This run uses the ASAP7 PDK with modified .lib files. The gates' delay, capacitance and power values were changed, so the results differ from those of the original ASAP7. The other PDK files (.lef, .gds, wire RC) are unchanged.

==> src/rtl/dtc_pkg.sv <==
// Shared types and constants for the DTC register-bus arbiter and its reply serializer.
package dtc_pkg;

    typedef enum logic [1:0] {
        ST_IDLE,
        ST_BUS,
        ST_REPLY
    } arb_state_t;

    localparam logic [7:0]  REPLY_HDR_DEFAULT = 8'hE1;
    localparam logic [31:0] ERR_WORD          = 32'hDEADBEEF;
    localparam int          REPLY_LEN         = 40;
    localparam int          REPLY_CNT_W       = $clog2(REPLY_LEN + 1);

endpackage

==> src/rtl/dtc_reply_ser.sv <==
// 40-bit load/shift serializer for DTC read replies, MSB first, one bit per cycle.
module dtc_reply_ser
    import dtc_pkg::*;
(
    input  logic                 dtc_clk,
    input  logic                 rst,
    input  logic                 load,
    input  logic [REPLY_LEN-1:0] data,
    output logic                 busy,
    output logic                 bit_out,
    output logic                 last
);

    logic [REPLY_LEN-1:0]   shift_reg;
    logic [REPLY_CNT_W-1:0] cnt_reg;
    logic                   busy_reg;

    always_ff @(posedge dtc_clk) begin
        if (rst) begin
            shift_reg <= '0;
            cnt_reg   <= '0;
            busy_reg  <= 1'b0;
        end else if (load) begin
            shift_reg <= data;
            cnt_reg   <= REPLY_CNT_W'(REPLY_LEN);
            busy_reg  <= 1'b1;
        end else if (busy_reg) begin
            // Zero-filling leaves bit_out low once the frame has drained.
            shift_reg <= {shift_reg[REPLY_LEN-2:0], 1'b0};
            cnt_reg   <= cnt_reg - REPLY_CNT_W'(1);
            if (cnt_reg == REPLY_CNT_W'(1)) begin
                busy_reg <= 1'b0;
            end
        end
    end

    assign busy    = busy_reg;
    assign bit_out = shift_reg[REPLY_LEN-1];
    assign last    = busy_reg && (cnt_reg == REPLY_CNT_W'(1));

endmodule

==> src/rtl/dtc_reg_arbiter.sv <==
// Round-robin arbiter between DTC slow commands and a local requester on a shared register bus.
// Optional bus-ack timeout enabled by defining DTC_ARB_TIMEOUT_EN.
module dtc_reg_arbiter
    import dtc_pkg::*;
#(
    parameter int unsigned TIMEOUT_CYCLES = 255,
    parameter logic [7:0]  REPLY_HDR      = REPLY_HDR_DEFAULT
) (
    input  logic        dtc_clk,
    input  logic        rst,
    input  logic        dtc_rd,
    input  logic        dtc_wr,
    input  logic [31:0] dtc_addr,
    input  logic [31:0] dtc_wdata,
    input  logic        loc_req,
    input  logic        loc_we,
    input  logic [31:0] loc_addr,
    input  logic [31:0] loc_wdata,
    output logic        loc_ack,
    output logic [31:0] loc_rdata,
    output logic        bus_req,
    output logic        bus_we,
    output logic [31:0] bus_addr,
    output logic [31:0] bus_wdata,
    input  logic        bus_ack,
    input  logic [31:0] bus_rdata,
    output logic        reply_bit,
    output logic        reply_en,
    output logic        err_ovf,
    output logic        err_tmo
);

    arb_state_t  state_reg;
    logic        pend_valid_reg, pend_we_reg;
    logic [31:0] pend_addr_reg, pend_wdata_reg;
    logic        rr_loc_reg;
    logic        src_loc_reg;
    logic        bus_req_reg, bus_we_reg;
    logic [31:0] bus_addr_reg, bus_wdata_reg;
    logic        loc_ack_reg;
    logic [31:0] loc_rdata_reg;
    logic        err_ovf_reg;

    logic        dtc_pulse, dtc_cand, loc_cand, idle;
    logic        grant_dtc, grant_loc;
    logic        cand_we;
    logic [31:0] cand_addr, cand_wdata;
    logic        tmo_hit, done;
    logic [31:0] rdata_eff;
    logic        ser_load, ser_busy, ser_last;

    // A fresh pulse competes directly when nothing is pending, so it can win the same-cycle race.
    assign dtc_pulse  = dtc_rd | dtc_wr;
    assign dtc_cand   = pend_valid_reg | dtc_pulse;
    assign cand_we    = pend_valid_reg ? pend_we_reg    : dtc_wr;
    assign cand_addr  = pend_valid_reg ? pend_addr_reg  : dtc_addr;
    assign cand_wdata = pend_valid_reg ? pend_wdata_reg : dtc_wdata;
    // loc_req is still high during the loc_ack cycle; it must not be granted again.
    assign loc_cand   = loc_req & ~loc_ack_reg;
    assign idle       = (state_reg == ST_IDLE);
    assign grant_dtc  = idle & dtc_cand & (~loc_cand | ~rr_loc_reg);
    assign grant_loc  = idle & loc_cand & (~dtc_cand | rr_loc_reg);

`ifdef DTC_ARB_TIMEOUT_EN
    logic [15:0] tmo_cnt_reg;
    logic        err_tmo_reg;

    assign tmo_hit = (state_reg == ST_BUS) && !bus_ack
                     && (tmo_cnt_reg == 16'(TIMEOUT_CYCLES - 1));

    always_ff @(posedge dtc_clk) begin
        if (rst) begin
            tmo_cnt_reg <= '0;
            err_tmo_reg <= 1'b0;
        end else begin
            if (state_reg != ST_BUS) begin
                tmo_cnt_reg <= '0;
            end else if (!bus_ack) begin
                tmo_cnt_reg <= tmo_cnt_reg + 16'd1;
            end
            if (tmo_hit) begin
                err_tmo_reg <= 1'b1;
            end
        end
    end

    assign err_tmo = err_tmo_reg;
`else
    assign tmo_hit = 1'b0;
    assign err_tmo = 1'b0;
`endif

    assign done      = (state_reg == ST_BUS) && (bus_ack || tmo_hit);
    assign rdata_eff = bus_ack ? bus_rdata : ERR_WORD;
    assign ser_load  = done && !src_loc_reg && !bus_we_reg;

    always_ff @(posedge dtc_clk) begin
        if (rst) begin
            state_reg      <= ST_IDLE;
            pend_valid_reg <= 1'b0;
            pend_we_reg    <= 1'b0;
            pend_addr_reg  <= '0;
            pend_wdata_reg <= '0;
            rr_loc_reg     <= 1'b0;
            src_loc_reg    <= 1'b0;
            bus_req_reg    <= 1'b0;
            bus_we_reg     <= 1'b0;
            bus_addr_reg   <= '0;
            bus_wdata_reg  <= '0;
            loc_ack_reg    <= 1'b0;
            loc_rdata_reg  <= '0;
            err_ovf_reg    <= 1'b0;
        end else begin
            loc_ack_reg <= 1'b0;

            if (grant_dtc) begin
                pend_valid_reg <= 1'b0;
            end
            if (dtc_pulse) begin
                if (pend_valid_reg && !grant_dtc) begin
                    err_ovf_reg <= 1'b1;
                end else if (pend_valid_reg || !grant_dtc) begin
                    pend_valid_reg <= 1'b1;
                    pend_we_reg    <= dtc_wr;
                    pend_addr_reg  <= dtc_addr;
                    pend_wdata_reg <= dtc_wdata;
                end
            end

            case (state_reg)
                ST_IDLE: begin
                    if (grant_dtc || grant_loc) begin
                        state_reg     <= ST_BUS;
                        bus_req_reg   <= 1'b1;
                        bus_we_reg    <= grant_dtc ? cand_we    : loc_we;
                        bus_addr_reg  <= grant_dtc ? cand_addr  : loc_addr;
                        bus_wdata_reg <= grant_dtc ? cand_wdata : loc_wdata;
                        src_loc_reg   <= grant_loc;
                        rr_loc_reg    <= grant_dtc;
                    end
                end
                ST_BUS: begin
                    if (done) begin
                        bus_req_reg <= 1'b0;
                        if (src_loc_reg) begin
                            loc_ack_reg   <= 1'b1;
                            loc_rdata_reg <= bus_we_reg ? 32'd0 : rdata_eff;
                            state_reg     <= ST_IDLE;
                        end else if (bus_we_reg) begin
                            state_reg <= ST_IDLE;
                        end else begin
                            state_reg <= ST_REPLY;
                        end
                    end
                end
                ST_REPLY: begin
                    if (ser_last) begin
                        state_reg <= ST_IDLE;
                    end
                end
                default: state_reg <= ST_IDLE;
            endcase
        end
    end

    dtc_reply_ser u_reply_ser (
        .dtc_clk (dtc_clk),
        .rst     (rst),
        .load    (ser_load),
        .data    ({REPLY_HDR, rdata_eff}),
        .busy    (ser_busy),
        .bit_out (reply_bit),
        .last    (ser_last)
    );

    assign reply_en  = ser_busy;
    assign loc_ack   = loc_ack_reg;
    assign loc_rdata = loc_rdata_reg;
    assign bus_req   = bus_req_reg;
    assign bus_we    = bus_we_reg;
    assign bus_addr  = bus_addr_reg;
    assign bus_wdata = bus_wdata_reg;
    assign err_ovf   = err_ovf_reg;

endmodule

==> config.mk <==
export PLATFORM = asap7
export DESIGN_NAME = dtc_reg_arbiter
export DESIGN_NICKNAME = d
export VERILOG_FILES = /design/src/rtl/dtc_pkg.sv /design/src/rtl/dtc_reply_ser.sv /design/src/rtl/dtc_reg_arbiter.sv
export SDC_FILE = /design/constraint.sdc
export NUM_CORES = 1
export LEC_CHECK = 0
export ABC_AREA = 1
export BUFFER_PORTS_ARGS = -buffer_cell BUFx2_ASAP7_75t_R
export CELL_PAD_IN_SITES_DETAIL_PLACEMENT = 0
export CELL_PAD_IN_SITES_GLOBAL_PLACEMENT = 1
export CORE_UTILIZATION = 39
export CORNER = TC
export CTS_CLUSTER_SIZE = 10
export DETAILED_ROUTE_END_ITERATION = 8
export PLACE_DENSITY_LB_ADDON = 0.05
export SLEW_MARGIN = 20
export SYNTH_ARGS = -nofsm -noshare
export SYNTH_HDL_FRONTEND = slang
export SYNTH_HIERARCHICAL = 1
export SYNTH_MINIMUM_KEEP_SIZE = 0
export SYNTH_SLANG_ARGS = --single-unit
export TC_NLDM_LIB_FILES = /design/modified/asap7sc7p5t_AO_RVT_TT_nldm_211120.lib /design/modified/asap7sc7p5t_INVBUF_RVT_TT_nldm_220122.lib /design/modified/asap7sc7p5t_OA_RVT_TT_nldm_211120.lib /design/modified/asap7sc7p5t_SIMPLE_RVT_TT_nldm_211120.lib /design/modified/asap7sc7p5t_SEQ_RVT_TT_nldm_220123.lib
==> constraint.sdc <==
# times in ps, capacitances in fF
create_clock -name dtc_clk -period 345 [get_ports dtc_clk]
set_input_delay 69 -clock dtc_clk [delete_from_list [all_inputs] [get_ports dtc_clk]]
set_output_delay 69 -clock dtc_clk [all_outputs]
set_load 3 [all_outputs]
==> asap7_excerpts/config.mk <==
# From asap7/config.mk (excerpt)
# The design's config.mk overrides what is set with ?=.
export DONT_USE_CELLS          = *x1p*_ASAP7* *xp*_ASAP7*
export DONT_USE_CELLS          += SDF* ICG*
export IO_PLACER_H             ?= M4
export IO_PLACER_V             ?= M5
export PLACE_DENSITY ?= 0.60
export MIN_ROUTING_LAYER       ?= M2
export MIN_CLK_ROUTING_LAYER   ?= M4
export MAX_ROUTING_LAYER       ?= M7
==> asap7_excerpts/tech.lef <==
# From asap7/lef/asap7_tech_1x_201209.lef (excerpt)
LAYER M2
  TYPE ROUTING ;
  DIRECTION HORIZONTAL ;
  WIDTH 0.018 ;
  PITCH 0.045 0.036 ;
END M2
LAYER M3
  TYPE ROUTING ;
  DIRECTION VERTICAL ;
  PITCH 0.036 ;
  WIDTH 0.018 ;
END M3
LAYER M4
  TYPE ROUTING ;
  DIRECTION HORIZONTAL ;
  PITCH 0.048 ;
  WIDTH 0.024 ;
END M4
LAYER M5
  TYPE ROUTING ;
  DIRECTION VERTICAL ;
  PITCH 0.048 ;
  WIDTH 0.024 ;
END M5
LAYER M6
  TYPE ROUTING ;
  DIRECTION HORIZONTAL ;
  PITCH 0.064 ;
  WIDTH 0.032 ;
END M6
LAYER M7
  TYPE ROUTING ;
  DIRECTION VERTICAL ;
  PITCH 0.064 ;
  WIDTH 0.032 ;
  TYPE ROUTING ;
  DIRECTION VERTICAL ;
END M7
# From asap7/lef/asap7sc7p5t_28_R_1x_220121a.lef (excerpt)
SITE asap7sc7p5t
  CLASS CORE ;
  SIZE 0.054 BY 0.270 ;
END asap7sc7p5t
==> asap7_excerpts/setRC.tcl <==
# From asap7/setRC.tcl (excerpt)
# kohm/um and fF/um, for estimates until the routed wires are extracted.
set_layer_rc -layer M2 -resistance 4.62311E-02 -capacitance 1.84542E-01
set_layer_rc -layer M3 -resistance 3.63251E-02 -capacitance 1.53955E-01
set_layer_rc -layer M4 -resistance 2.03083E-02 -capacitance 1.89434E-01
set_layer_rc -layer M5 -resistance 1.93005E-02 -capacitance 1.71593E-01
set_layer_rc -layer M6 -resistance 1.18619E-02 -capacitance 1.76146E-01
set_layer_rc -layer M7 -resistance 1.25311E-02 -capacitance 1.47030E-01
set_wire_rc -signal -resistance 3.23151E-02 -capacitance 1.73323E-01
set_wire_rc -clock -resistance 5.13971E-02 -capacitance 1.44549E-01
==> asap7_excerpts/modified/cells.lib <==
/* modified .lib: these are not the original PDK's values */
/* An excerpt, not the whole library; the values are the modified ones that the flow read. It holds,
   for a selection of cell families, the type with the most total area after synthesis of run 1.
   Some cells of the worst setup path after layout of run 1 are included. Some of that path's arcs
   have their delay table, with only the index points near the path's slews and loads. Further
   tables are examples, with their first few index points only. All files have the units and
   conditions of the first. Other cells, attributes and tables are omitted. */
/* /design/modified/asap7sc7p5t_AO_RVT_TT_nldm_211120.lib (modified) */
library (asap7sc7p5t_AO_RVT_TT_nldm_211120) {
  delay_model : table_lookup;
  capacitive_load_unit (1,ff);
  leakage_power_unit : "1pW";
  time_unit : "1ps";
  voltage_unit : "1V";
  input_threshold_pct_fall : 50;
  input_threshold_pct_rise : 50;
  nom_voltage : 0.7;
  output_threshold_pct_fall : 50;
  output_threshold_pct_rise : 50;
  slew_lower_threshold_pct_fall : 10;
  slew_lower_threshold_pct_rise : 10;
  slew_upper_threshold_pct_fall : 90;
  slew_upper_threshold_pct_rise : 90;
  lu_table_template (delay_template_7x7_x1) {
    variable_1 : input_net_transition;
    variable_2 : total_output_net_capacitance;
  }
  power_lut_template (power_template_7x7_x1) {
    variable_1 : input_transition_time;
    variable_2 : total_output_net_capacitance;
  }
  cell (AOI21x1_ASAP7_75t_R) {
    area : 0.11664;
    leakage_power () {
      value : 200.595;
    }
    pin (Y) {
      direction : output;
      function : "(!A1 * !B) + (!A2 * !B)";
      timing () {
        related_pin : "A1";
        timing_sense : negative_unate;
        timing_type : combinational;
        cell_rise (delay_template_7x7_x1) {
          index_1 ("5, 10, 20");
          index_2 ("0.36, 0.72, 1.44");
          values ( \
            "8.22399, 9.76198, 12.7172", \
            "9.4793, 11.0027, 13.9756", \
            "11.3523, 13.1862, 16.4899" \
          );
        }
      }
      internal_power () {
        related_pin : "B";
        when : "(!A1 * !A2)";
        rise_power (power_template_7x7_x1) {
          index_1 ("5, 10, 20");
          index_2 ("0.36, 0.72, 1.44");
          values ( \
            "0.27395, 0.278212, 0.283414", \
            "0.267745, 0.273047, 0.277843", \
            "0.267462, 0.267396, 0.26906" \
          );
        }
      }
    }
    pin (A1) {
      direction : input;
      capacitance : 1.20152;
    }
    pin (A2) {
      direction : input;
      capacitance : 1.04035;
    }
    pin (B) {
      direction : input;
      capacitance : 1.22512;
    }
  }
}
/* /design/modified/asap7sc7p5t_INVBUF_RVT_TT_nldm_220122.lib (modified) */
library (asap7sc7p5t_INVBUF_RVT_TT_nldm_211120) {
  lu_table_template (delay_template_7x7_x1) {
    variable_1 : input_net_transition;
    variable_2 : total_output_net_capacitance;
  }
  cell (BUFx12f_ASAP7_75t_R) {
    area : 0.26244;
    pin (Y) {
      direction : output;
      function : "A";
      timing () {
        related_pin : "A";
        timing_sense : positive_unate;
        timing_type : combinational;
        cell_fall (delay_template_7x7_x1) {
          index_1 ("40, 80");
          index_2 ("5.76, 11.52, 23.04");
          values ( \
            "41.1073, 44.7371, 50.754", \
            "53.2796, 57.2057, 63.4932" \
          );
        }
      }
    }
    pin (A) {
      direction : input;
      capacitance : 1.89773;
    }
  }
  cell (BUFx2_ASAP7_75t_R) {
    area : 0.0729;
    leakage_power () {
      value : 207.368;
    }
    pin (Y) {
      direction : output;
      function : "A";
    }
    pin (A) {
      direction : input;
      capacitance : 0.432766;
    }
  }
  cell (BUFx6f_ASAP7_75t_R) {
    area : 0.1458;
    pin (Y) {
      direction : output;
      function : "A";
      timing () {
        related_pin : "A";
        timing_sense : positive_unate;
        timing_type : combinational;
        cell_rise (delay_template_7x7_x1) {
          index_1 ("5, 10");
          index_2 ("2.88, 5.76");
          values ( \
            "21.8865, 25.4945", \
            "24.4657, 28.0662" \
          );
        }
      }
    }
    pin (A) {
      direction : input;
      capacitance : 0.974325;
    }
  }
  cell (INVx1_ASAP7_75t_R) {
    area : 0.04374;
    leakage_power () {
      value : 45.5313;
    }
    pin (Y) {
      direction : output;
      function : "!A";
    }
    pin (A) {
      direction : input;
      capacitance : 0.607529;
    }
  }
  cell (INVx3_ASAP7_75t_R) {
    area : 0.0729;
    pin (Y) {
      direction : output;
      function : "!A";
      timing () {
        related_pin : "A";
        timing_sense : negative_unate;
        timing_type : combinational;
        cell_rise (delay_template_7x7_x1) {
          index_1 ("10, 20");
          index_2 ("1.44, 2.88, 5.76");
          values ( \
            "9.9105, 12.8152, 17.9946", \
            "13.1577, 17.0278, 23.0727" \
          );
        }
      }
    }
    pin (A) {
      direction : input;
      capacitance : 1.73152;
    }
  }
}
/* /design/modified/asap7sc7p5t_OA_RVT_TT_nldm_211120.lib (modified) */
library (asap7sc7p5t_OA_RVT_TT_nldm_211120) {
  lu_table_template (delay_template_7x7_x1) {
    variable_1 : input_net_transition;
    variable_2 : total_output_net_capacitance;
  }
  cell (OA21x2_ASAP7_75t_R) {
    area : 0.10206;
    leakage_power () {
      value : 232.947;
    }
    pin (Y) {
      direction : output;
      function : "(A1 * B) + (A2 * B)";
      timing () {
        related_pin : "A1";
        timing_sense : positive_unate;
        timing_type : combinational;
        cell_rise (delay_template_7x7_x1) {
          index_1 ("5, 10, 20");
          index_2 ("1.44, 2.88");
          values ( \
            "30.0799, 35.3392", \
            "32.2488, 37.5045", \
            "36.9695, 42.1454" \
          );
        }
      }
    }
    pin (A1) {
      direction : input;
      capacitance : 0.488122;
    }
    pin (A2) {
      direction : input;
      capacitance : 0.514704;
    }
    pin (B) {
      direction : input;
      capacitance : 0.503936;
    }
  }
}
/* /design/modified/asap7sc7p5t_SIMPLE_RVT_TT_nldm_211120.lib (modified) */
library (asap7sc7p5t_SIMPLE_RVT_TT_nldm_211120) {
  lu_table_template (delay_template_7x7_x1) {
    variable_1 : input_net_transition;
    variable_2 : total_output_net_capacitance;
  }
  power_lut_template (power_template_7x7_x1) {
    variable_1 : input_transition_time;
    variable_2 : total_output_net_capacitance;
  }
  cell (AND2x2_ASAP7_75t_R) {
    area : 0.08748;
    leakage_power () {
      value : 190.228;
    }
    pin (Y) {
      direction : output;
      function : "(A * B)";
      timing () {
        related_pin : "A";
        timing_sense : positive_unate;
        timing_type : combinational;
        cell_rise (delay_template_7x7_x1) {
          index_1 ("5, 10");
          index_2 ("1.44, 2.88");
          values ( \
            "18.6405, 22.0778", \
            "19.8025, 23.2294" \
          );
        }
      }
      internal_power () {
        related_pin : "B";
        rise_power (power_template_7x7_x1) {
          index_1 ("5, 10");
          index_2 ("1.44, 2.88, 5.76");
          values ( \
            "0.150583, 0.157401, 0.164381", \
            "0.147675, 0.154417, 0.161558" \
          );
        }
      }
    }
    pin (A) {
      direction : input;
      capacitance : 0.391494;
    }
    pin (B) {
      direction : input;
      capacitance : 0.426321;
    }
  }
  cell (NAND2x1_ASAP7_75t_R) {
    area : 0.08748;
    leakage_power () {
      value : 105.833;
    }
    pin (Y) {
      direction : output;
      function : "(!A) + (!B)";
      timing () {
        related_pin : "A";
        timing_sense : negative_unate;
        timing_type : combinational;
        cell_rise (delay_template_7x7_x1) {
          index_1 ("5, 10, 20");
          index_2 ("0.72, 1.44, 2.88");
          values ( \
            "13.8015, 17.7439, 25.4333", \
            "16.083, 20.1548, 27.8185", \
            "20.9484, 24.9435, 32.7022" \
          );
        }
      }
    }
    pin (A) {
      direction : input;
      capacitance : 1.00999;
    }
    pin (B) {
      direction : input;
      capacitance : 1.01014;
    }
  }
  cell (NOR2x1_ASAP7_75t_R) {
    area : 0.08748;
    leakage_power () {
      value : 77.139;
    }
    pin (Y) {
      direction : output;
      function : "(!A * !B)";
      timing () {
        related_pin : "A";
        timing_sense : negative_unate;
        timing_type : combinational;
        cell_rise (delay_template_7x7_x1) {
          index_1 ("5, 10");
          index_2 ("0.72, 1.44");
          values ( \
            "14.3391, 18.6737", \
            "16.6621, 21.031" \
          );
        }
      }
    }
    pin (A) {
      direction : input;
      capacitance : 1.0314;
    }
    pin (B) {
      direction : input;
      capacitance : 1.0477;
    }
  }
  cell (OR2x2_ASAP7_75t_R) {
    area : 0.08748;
    leakage_power () {
      value : 183.227;
    }
    pin (Y) {
      direction : output;
      function : "(A) + (B)";
      timing () {
        related_pin : "A";
        timing_sense : positive_unate;
        timing_type : combinational;
        cell_rise (delay_template_7x7_x1) {
          index_1 ("5, 10, 20");
          index_2 ("1.44, 2.88, 5.76");
          values ( \
            "17.5687, 20.7722, 26.5029", \
            "19.2439, 22.4625, 28.1959", \
            "22.4414, 25.6185, 31.3495" \
          );
        }
      }
    }
    pin (A) {
      direction : input;
      capacitance : 0.390172;
    }
    pin (B) {
      direction : input;
      capacitance : 0.400988;
    }
  }
  cell (TIEHIx1_ASAP7_75t_R) {
    area : 0.04374;
    leakage_power () {
      value : 1.47308;
    }
    pin (H) {
      direction : output;
      function : "1";
    }
  }
  cell (XOR2x2_ASAP7_75t_R) {
    area : 0.16038;
    leakage_power () {
      value : 469.018;
    }
    pin (Y) {
      direction : output;
      function : "(A * !B) + (!A * B)";
      timing () {
        related_pin : "A";
        timing_sense : positive_unate;
        timing_type : combinational;
        when : "!B";
        cell_rise (delay_template_7x7_x1) {
          index_1 ("5, 10, 20");
          index_2 ("1.44, 2.88");
          values ( \
            "23.7412, 27.7677", \
            "24.9845, 29.0082", \
            "27.2898, 31.2947" \
          );
        }
      }
    }
    pin (A) {
      direction : input;
      capacitance : 0.994504;
    }
    pin (B) {
      direction : input;
      capacitance : 1.04979;
    }
  }
}
/* /design/modified/asap7sc7p5t_SEQ_RVT_TT_nldm_220123.lib (modified) */
library (asap7sc7p5t_SEQ_RVT_TT_nldm_220123) {
  lu_table_template (delay_template_7x7) {
    variable_1 : input_net_transition;
    variable_2 : total_output_net_capacitance;
  }
  power_lut_template (passive_power_template_7x1) {
    variable_1 : input_transition_time;
  }
  cell (DFFHQNx1_ASAP7_75t_R) {
    area : 0.2916;
    leakage_power () {
      value : 234.332;
    }
    pin (QN) {
      direction : output;
      function : "IQN";
    }
    pin (CLK) {
      direction : input;
      capacitance : 0.398778;
      internal_power () {
        when : "(!D * !QN)";
        fall_power (passive_power_template_7x1) {
          index_1 ("5, 10, 20");
          values ( \
            "0.585314, 0.581813, 0.575796" \
          );
        }
      }
    }
    pin (D) {
      direction : input;
      capacitance : 0.46941;
    }
    ff (IQN,IQNN) {
      clocked_on : "CLK";
      next_state : "!D";
    }
  }
  cell (DFFHQNx2_ASAP7_75t_R) {
    area : 0.30618;
    pin (QN) {
      direction : output;
      function : "IQN";
      timing () {
        related_pin : "CLK";
        timing_sense : non_unate;
        timing_type : rising_edge;
        cell_fall (delay_template_7x7) {
          index_1 ("20, 40");
          index_2 ("2.88, 5.76");
          values ( \
            "98.6751, 112.295", \
            "106.88, 120.506" \
          );
        }
      }
    }
    pin (CLK) {
      direction : input;
      capacitance : 0.398882;
    }
    pin (D) {
      direction : input;
      capacitance : 0.469584;
    }
    ff (IQN,IQNN) {
      clocked_on : "CLK";
      next_state : "!D";
    }
  }
}
# results with the modified .lib
The excerpt's cells in the synthesized netlist of run 1.
Instances and area: DFFHQNx1 (number 217, area 63.277 um^2); AOI21x1 (number 249, area 29.043 um^2); AND2x2 (number 114, area 9.973 um^2); NAND2x1 (number 104, area 9.098 um^2); INVx1 (number 203, area 8.879 um^2); BUFx2 (number 105, area 7.654 um^2); NOR2x1 (number 85, area 7.436 um^2); OR2x2 (number 72, area 6.299 um^2); OA21x2 (number 23, area 2.347 um^2); BUFx6f (number 9, area 1.312 um^2); BUFx12f (number 3, area 0.787 um^2); XOR2x2 (number 1, area 0.160 um^2); TIEHIx1 (number 1, area 0.044 um^2); types not in the excerpt (16) (number 291, area 29.160 um^2); total (number 1477, area 175.470 um^2).

Cell delays on the worst setup path of the routed design of run 1. Loads are pin plus wire capacitance. Wire resistance can move a delay away from a plain table lookup.

Path kind: reg-to-output. Clock arrival at the launching flip-flop: 146.1 ps.

Arc by arc: DFFHQNx2 (pins CLK -> QN, edges rise -> fall, input wire delay 0.0 ps, input slew 20.3 ps, fanout 2, load 2.89 fF, cell delay 98.7 ps); BUFx12f (pins A -> Y, edges fall -> fall, input wire delay 0.4 ps, input slew 44.0 ps, fanout 2, load 3.30 fF, cell delay 40.6 ps); INVx3 (pins A -> Y, edges fall -> rise, input wire delay 1.0 ps, input slew 12.6 ps, fanout 1, load 1.04 fF, cell delay 9.9 ps); BUFx6f (pins A -> Y, edges rise -> rise, input wire delay 0.1 ps, input slew 9.6 ps, fanout 1, load 3.14 fF, cell delay 24.5 ps).

Data arrival time: 321.5 ps. Data required time: 276.0 ps. Path slack: -45.5 ps.

# results with the modified .lib
==> metrics.txt, run 1 <==
# diodes=0; worst hold slack=12.0 ps; CTS tree=built; share of cells above drive strength 1=50.2%; Final setup viols=131; Clock Latency Late Sink=146 ps; Min-Delay Path Class=in2reg; Psw=0.977 mW; Clock Tree Buf Depth=3; Crit. End Element=primary output; Final min period=around 390 ps; H-tree depth=2; violated checks=negative setup slack; max reg flops=40; RSZ-0062 raised after global routing=true; Main synth FF type=DFFHQNx1; max frequency=~2.6 GHz; Die ar.=539 um^2; Core ar.=446 um^2; maxcap violations=0; CTS root buf=BUFx4; drt first pass iters=4; DRT Wirelength=4.82 mm; Die X=23.2 um; M4 wire len=roughly 330 um; Final Cycle Share=113%; clk sink count=217; logic gate share of total power=between 40% and 50%; via count=15069; Clk pwr share=19.7%; dominant cell by count in the synthesized netlist=AOI21x1; Area Growth Syn to Fin=42.4%; CTS Buf Count=34; Routed Antenna Nets=0; fin nets=2373; Iter 0 DRT Violations=slightly above 200; status=finished, violations left; Final GP Congestion=approximately 0.53; cell area after placement=197 um^2; post-DR vias/cell=6.32; VDD IR max=4.85 mV; global-route wire length before repair=7.09 mm; final cell count without fillers=2386; largest net degree at the start of global routing=43; vias in the first global route=between 10000 and 15000; Mapped Cells=1477; slowest stage delay, CP=99 ps; cell taking the most area after synthesis=DFFHQNx1; Residual DRC=0; pre-CTS setup slack=-5.31 ps; grt ovf=0; count of cell types in the netlist=29; worst slew pin tran=162 ps; Cell Area, Synth=175 um^2; CP Cell Sequence=BUFx12f -> INVx3 -> BUFx6f; kind of critical path=reg2out; fin util=56.0%; total leakage power=328 nW; I/O pins=270; Slew HR=between 40 and 50%; sequential power share=between 30% and 40%; mean post-synth cell area=0.119 um^2; Synth top cells by count=249 x AOI21x1, 217 x DFFHQNx1, 203 x INVx1; internal power=1.93 mW; Die Span Y=between 20 and 25 um; PD cells=11600 nW/um^2; Final HPWL DP=3.11 mm; final instance area=250 um^2; std cell rows=slightly below 80; Sw Ratio=between 30% and 40%; Worst Skew=9.61 ps; WL M2=1.90 mm; gr usage total=10.2%; FF-to-FF setup slack=-19 ps; placed instance count=1842; IO buf count=approximately 270; Seq/Total Area, Yosys=36.1%; WL M3=2.38 mm; Synth top area share=36.1%; largest cells by area after synthesis=DFFHQNx1 36%, AOI21x1 17%, AO21x1 6.7%; Synth Register Bits=217; Hold Vio Cnt, Final=0; ys async rst share=0%; max-slew violations=0; Setup WS post-layout=-45.5 ps; Critical Path RT=276 ps; Critical Path AT=322 ps; Max FO, Critical Path=2; Initial Utilization=39.4%; drt wl/cell=2.02 um; Critical-path top delay cell=DFFHQNx2; clock slew at reported path FFs=20 ps; Synth Warn #=33; Startpoint Class=register
-- what timing repair did --
action | 4_1_cts | 5_1_grt
endpoints found under the setup margin | 140 | 260
setup buffers | 91 | 34
hold buffers | 297 | 47
gates cloned | 5 | 14
pin swaps | 47 | 45
hold endpoints to repair | 206 | 47
gates resized for setup | 158 | 85
-- power by group through the flow --
stage	registers (mW)	logic (mW)	clock network, mW
finish	1.02	1.31	0.571
CTS	1.02	1.22	0.582
global route	1.03	1.37	0.612
detailed placement	1.06	1.03	0
global placement	1.06	1.03	0
floorplan	1.05	0.911	0
-- metrics by stage --
step	power (mW)	setup TNS, ps
2_1_floorplan	1.96	-845
3_3_place_gp	2.09	-0.203
3_5_place_dp	2.10	-8.78
4_1_cts	2.82	-2337
5_1_grt	3.01	-4079
6_report	2.90	-1085
-- cell usage in the layout (no fill, tap or decap), types with 33 or more instances in the layout --
cell and instances:
BUFx2 526, AOI21x1 249, BUFx3 241, DFFHQNx1 215, INVx1 193, AO21x1 134, AND2x2 112, NAND2x1 103
NOR2x1 84, OR2x2 72, OR3x1 41, BUFx6f 41, AOI22x1 39, BUFx8 33
-- per-layer routing --
layer	vias to the layer above	global-route usage, %	share of wire, %
M1	6188	-	-
M2	8024	23.0	39
M3	647	21.0	49
M4	210	2.56	6.9
M5	0	3.20	4.3
M6	0	0	0
M7	-	0	0
-- final timing paths --
check                                                       startpoint                                      to  depth (start not counted)
worst max-delay path                               bus_we$_SDFFE_PP0P_                                  bus_we                          3
worst min-delay path                                      loc_addr[25]               bus_addr[25]$_SDFFE_PP0P_                          6
worst max register to register               pend_valid_reg$_SDFF_PP0_               bus_addr[19]$_SDFFE_PP0P_                          7
worst min register to register  u_reply_ser/shift_reg[16]$_SDFFE_PP0P_  u_reply_ser/shift_reg[17]$_SDFFE_PP0P_                          2
-- final cells by class --
| cell class | count | area [um^2] |
|---|---|---|
| multi-input cells | 909 | 91.2 |
| clock buffers | 59 | 7.93 |
| repair inverters | 1 | 0.146 |
| well taps | 156 | 4.55 |
| repair buffers | 830 | 73.0 |
| flip-flops and latches | 217 | 63.3 |
| fillers | 2512 | 196 |
| inverters | 204 | 9.23 |
| tie cells | 9 | 0.394 |
| clock inverters | 1 | 0.0583 |
-- logic make-up (layout without fill, tap and decap cells) --
logic type,after synthesis,count (layout),synth area share [%]
AOI/OAI and AO/OA,478,478,30.0
xor gates and xnor gates,1,1,0.0914
buffers and inverters,350,1095,12.3
DFF,217,217,36.1
other,2,9,0.0499
and+or+nand+nor,429,430,21.5
-- critical path: cells and delay by family (launching register included) --
kind | cells | cell delay [ps]
flops | 1 | 99
buf+inv | 3 | 75
Power figures use the tool's default switching activity.
==> run 2: changes to the inputs <==
--- a/config.mk
+++ b/config.mk
@@ -14,6 +14,7 @@
 export CTS_CLUSTER_SIZE = 10
 export DETAILED_ROUTE_END_ITERATION = 8
 export PLACE_DENSITY_LB_ADDON = 0.05
+export SKIP_LAST_GASP = 1
 export SLEW_MARGIN = 20
 export SYNTH_ARGS = -nofsm -noshare
 export SYNTH_HDL_FRONTEND = slang
# results with the modified .lib
==> run 2 against run 1 <==
Net effect: the flow still finishes with violations (negative setup slack); highest routed layer unchanged; sequential cell count did not move; non-clock buffer count fell by 1; largest cell class unchanged; clock-buffer cell count did not move; maximum frequency barely moved; first-iteration DRC count fell by 0.50%; global-route usage barely moved; sequential power barely moved.
==> metrics.txt, run 2 (synthesis results as in run 1) <==
status=finished, violations left; violated checks=negative setup slack; gr usage total=10.2% (about the same); drt wl/cell=2.03 um (+0.58%); Final Cycle Share=113% (about the same); Die X=23.2 um (unchanged); # diodes=0 (unchanged); max frequency=2.56 GHz (about the same); VDD IR max=5.49 mV (+13%); post-DR vias/cell=6.32 (about the same); slowest stage delay, CP=99 ps (about the same); Iter 0 DRT Violations=201 (-0.50%); DRT Wirelength=4.84 mm (+0.54%); max-slew violations=0 (unchanged); r2r startpoint=pend_valid_reg$_SDFF_PP0_; PD cells=11600 nW/um^2 (-0.29%); Clock Latency Late Sink=146 ps (about the same); commonest non-fill, non-tap cell in the layout=BUFx2; kind of critical path=reg2out; Die Span Y=23.2 um (unchanged); setup_tns=-1107 ps (-21.9 ps); vias in the first global route=14019 (+0.036%); worst slew pin tran=172 ps (+10.0 ps); Startpoint Class=register; final instance area=249 um^2 (-0.24%); fin nets=2372 (-0.042%); max reg flops=40 (unchanged); placed instance count=1842 (unchanged); Critical Path RT=276 ps (about the same); worst hold slack=12.5 ps (+0.507 ps); WL M3=2.37 mm (-0.29%); global-route wire length before repair=7.09 mm (about the same); via count=15063 (-0.040%); Final setup viols=133 (+1.5%); grt ovf=0 (unchanged); Final HPWL DP=3.11 mm (unchanged); number of fill cells in the layout=2502 (-0.40%); Crit. End Element=primary output; total leakage power=328 nW (-0.16%); Initial Utilization=39.4% (unchanged); clk sink count=217 (unchanged); WL M2=1.92 mm (+1.1%); crit path from=bus_we$_SDFFE_PP0P_; FF-to-FF setup slack=-19 ps (about the same); Routed Antenna Nets=0 (unchanged); I/O pins=270 (unchanged); std cell rows=78 (unchanged); IO buf count=268 (unchanged); Core ar.=446 um^2 (unchanged); RSZ-0062 raised after global routing=true; clock slew at reported path FFs=20 ps (about the same); CTS tree=built; most frequent cells in the layout=525 x BUFx2, 249 x AOI21x1, 243 x BUFx3, 215 x DFFHQNx1, 193 x INVx1; Min-Delay Path Class=in2reg; H-tree depth=2 (unchanged); Residual DRC=0 (unchanged); CP Cell Sequence=BUFx12f -> INVx3 -> BUFx6f; Clock Tree Buf Depth=3 (unchanged); worst hold path startpoint=loc_addr[23]; maxcap violations=0 (unchanged); Worst Skew=9.37 ps (-0.238 ps); final cell count without fillers=2385 (-0.042%); M4 wire len=335 um (+1.5%); share of cells above drive strength 1=50.2% (-0.067 points); CTS Buf Count=34 (unchanged); Final GP Congestion=0.534 (unchanged); Slew HR=46.4% (-3.1 points); Final min period=391 ps (+0.0720 ps); drt first pass iters=4 (unchanged); cell area after placement=197 um^2 (unchanged); Critical Path AT=322 ps (about the same); Die ar.=539 um^2 (unchanged); Area Growth Syn to Fin=42.0%; Setup WS post-layout=-45.6 ps (-0.0720 ps); Hold Vio Cnt, Final=0 (unchanged); Critical-path top delay cell=DFFHQNx2; Max FO, Critical Path=2 (unchanged); largest net degree at the start of global routing=43 (unchanged); CTS root buf=BUFx4; pre-CTS setup slack=-5.31 ps (unchanged)
==> run 2: critical path, delay by kind of cell, from the launching register on <==
kind / cells / cell delay [ps]
DFF: 1 / 99
buffers and inverters: 3 / 75
==> run 2: area by class of cell <==
type                            instances  area (um^2)  area share, %
Clock inverter                          1       0.0583         0.0234
Timing Repair Buffer                  829         72.4           29.1
Multi-Input combinational cell        909         91.1           36.6
Tie cell                                9        0.394          0.158
Timing Repair inverter                  1        0.146         0.0585
Sequential cell                       217         63.3           25.4
Inverter                              204         9.23           3.70
Clock buffer                           59         7.93           3.18
Tap cell                              156         4.55           1.83
==> run 2: where the power goes <==
part,internal [mW],switching (mW)
registers,0.957,0.0649
logic,0.639,0.655
clock network,0.316,0.255
==> run 2: timing repair <==
item                                   4_1_cts  5_1_grt
setup buffers                               91       33
resized for setup                          148       80
hold buffers                               297       46
setup endpoints to repair                  140      264
pin swaps                                   43       42
gates cloned                                 5       15
endpoints found under the hold margin      206       46
==> run 2: per-layer routing <==
metal	vias to the layer above	part of all wire (%)	global-route usage, %
M4	212	6.9	2.57
M2	8034	40	23.0
M3	631	49	21.0
M7	-	0	0
M1	6186	-	-
M5	0	4.5	3.20
M6	0	0	0
==> run 2: final timing paths <==
path | to | cells after the start
worst max-delay path | bus_we | 3
worst min-delay path | bus_addr[23]$_SDFFE_PP0P_ | 6
worst max register to register | bus_addr[6]$_SDFFE_PP0P_ | 8
worst min register to register | u_reply_ser/shift_reg[17]$_SDFFE_PP0P_ | 2
==> run 2: per-stage QoR <==
stage	power (mW)	utilization (%)
global placement	2.09	44.2
global route	3.00	55.9
detailed placement	2.10	44.2
CTS	2.81	53.4
floorplan	1.96	-
finish	2.89	55.9
==> run 3: changes to the inputs <==
--- a/config.mk
+++ b/config.mk
@@ -13,7 +13,7 @@
 export CORNER = TC
 export CTS_CLUSTER_SIZE = 10
 export DETAILED_ROUTE_END_ITERATION = 8
-export PLACE_DENSITY_LB_ADDON = 0.05
+export PLACE_DENSITY = 0.86
 export SKIP_LAST_GASP = 1
 export SLEW_MARGIN = 20
 export SYNTH_ARGS = -nofsm -noshare
# results with the modified .lib
==> run 3 against run 2 <==
Net effect: the flow still finishes with violations (negative setup slack); worst hold slack improved by 1.9 ps; clock-buffer cell count fell by 11; final cell count is 5.5% higher; register-to-register slack about the same; global-route usage rose by 0.20 points; sequential power is essentially flat; via count grew 8.2%; non-clock buffer count is 136 higher; largest cell class unchanged; largest power group unchanged.
==> metrics.txt, run 3 (synthesis results as in run 1) <==
Core ar.=446 um^2 (unchanged); CTS Buf Count=31 (-8.8%); Residual DRC=0 (unchanged); vias in the first global route=14875 (+6.1%); CTS tree=built; WL M2=1.83 mm (-4.9%); grt ovf=0 (unchanged); Final min period=402 ps (+11.4 ps); Min-Delay Path Class=in2reg; Clock Latency Late Sink=157 ps (+11 ps); Critical Path AT=333 ps (+11 ps); worst hold slack=14.4 ps (+1.94 ps); final cell count without fillers=2515 (+5.5%); Critical Path RT=276 ps (about the same); CTS root buf=BUFx4; max-slew violations=0 (unchanged); largest net degree at the start of global routing=54 (+26%); Die X=23.2 um (unchanged); RSZ-0062 raised after global routing=true; Startpoint Class=register; Die ar.=539 um^2 (unchanged); Clock Tree Buf Depth=3 (unchanged); fin nets=2504 (+5.6%); Crit. End Element=primary output; std cell rows=78 (unchanged); M4 wire len=515 um (+54%); Worst Skew=11.4 ps (+2.05 ps); via count=16292 (+8.2%); worst slew pin tran=147 ps (-24.4 ps); drt wl/cell=2.08 um (+2.5%); status=finished, violations left; # diodes=0 (unchanged); total leakage power=354 nW (+7.9%); Final HPWL DP=3.01 mm (-3.2%); Max FO, Critical Path=2 (unchanged); H-tree depth=1 (-1); max reg flops=40 (unchanged); Hold Vio Cnt, Final=0 (unchanged); post-DR vias/cell=6.48 (+2.6%); Final Cycle Share=117% (+3.3 points); placed instance count=1841 (-0.054%); Area Growth Syn to Fin=48.8%; I/O pins=270 (unchanged); Initial Utilization=39.4% (unchanged); commonest non-fill, non-tap cell in the layout=BUFx2; share of cells above drive strength 1=52.8% (+2.7 points); PD cells=11300 nW/um^2 (-2.6%); global-route wire length before repair=7.40 mm (+4.4%); Setup WS post-layout=-57.0 ps (-11.4 ps); max frequency=2.49 GHz (-2.8%); overall power=2.95 mW (+2.0%); Iter 0 DRT Violations=293 (+46%); Final GP Congestion=0.540 (+1.0%); clk sink count=217 (unchanged); DRT Wirelength=5.24 mm (+8.1%); most frequent cells in the layout=622 x BUFx2, 269 x BUFx3, 249 x AOI21x1, 215 x DFFHQNx1, 196 x INVx1; violated checks=negative setup slack; VDD IR max=6.12 mV (+11%); gr usage total=10.4% (+0.20 points); drt first pass iters=4 (unchanged); WL M3=2.70 mm (+14%); kind of critical path=reg2out; Die Span Y=23.2 um (unchanged); maxcap violations=0 (unchanged); clock slew at reported path FFs=23 ps (+3 ps); Final setup viols=161 (+21%); IO buf count=268 (unchanged); Slew HR=54.0% (+7.6 points); Routed Antenna Nets=0 (unchanged); number of fill cells in the layout=1945 (-22%)
## run 3: cell count changes in the layout (fill, tap and decap cells not counted), sizes merged
cell | previous run | this run
INV | 206 | 211
BUF | 888 | 1013
## run 3: area by class of cell
class	count	area [um^2]	area share, %
clock buffers	48	6.84	2.62
clock inverters	7	0.437	0.167
inverters	204	9.19	3.52
multi-input cells	909	91.2	34.9
flip-flops and latches	217	63.3	24.2
well taps	156	4.55	1.74
tie cells	9	0.394	0.151
repair buffers	965	85.2	32.6
## run 3: path summary, 6_finish.rpt
kind                                     startpoint                                     end  slack (ps)  cells after the start
max                             bus_we$_SDFFE_PP0P_                                  bus_we         -57                      3
min                                         bus_ack  u_reply_ser/shift_reg[22]$_SDFFE_PP0P_          14                      5
max reg2reg               pend_valid_reg$_SDFF_PP0_               bus_addr[16]$_SDFFE_PP0P_         -19                      9
min reg2reg  u_reply_ser/shift_reg[16]$_SDFFE_PP0P_  u_reply_ser/shift_reg[17]$_SDFFE_PP0P_          82                      2
## run 3: where the power goes
part / internal (mW) / total (mW) / switching, mW
logic: 0.694 / 1.38 / 0.685
clock network: 0.284 / 0.544 / 0.260
registers: 0.955 / 1.02 / 0.0669
## run 3: through the flow
| step | util [%] | instance area (um^2) | TNS, ps | setup WS [ps] |
|---|---|---|---|---|
| floorplan | - | 179 | -845 | -23.8 |
| global placement | 44.2 | 197 | -1.42 | -1.42 |
| detailed placement | 44.2 | 197 | -14.1 | -3.63 |
| CTS | 54.9 | 245 | -2542 | -65.0 |
| global route | 58.6 | 261 | -5268 | -79.1 |
| finish | 58.6 | 261 | -2446 | -57.0 |
## run 3: critical path, stage by stage (launching register included)
cell and delay (ps):
DFFHQNx2 100, BUFx12f 41, INVx3 10, BUFx6f 25
## run 3: metal layers
metal | global-route usage [%] | up-vias | part of all wire, %
M5 | 2.88 | 0 | 3.6
M7 | 0 | - | 0
M6 | 0 | 0 | 0
M2 | 23.4 | 8589 | 35
M3 | 21.9 | 1055 | 52
M4 | 2.46 | 200 | 9.8
M1 | - | 6448 | -
## run 3: what timing repair did
item	CTS	global route
resized for setup	133	98
gates cloned	1	17
setup buffers	90	62
endpoints found under the hold margin	210	66
pin swaps	0	50
hold buffers	398	51
endpoints found under the setup margin	167	252
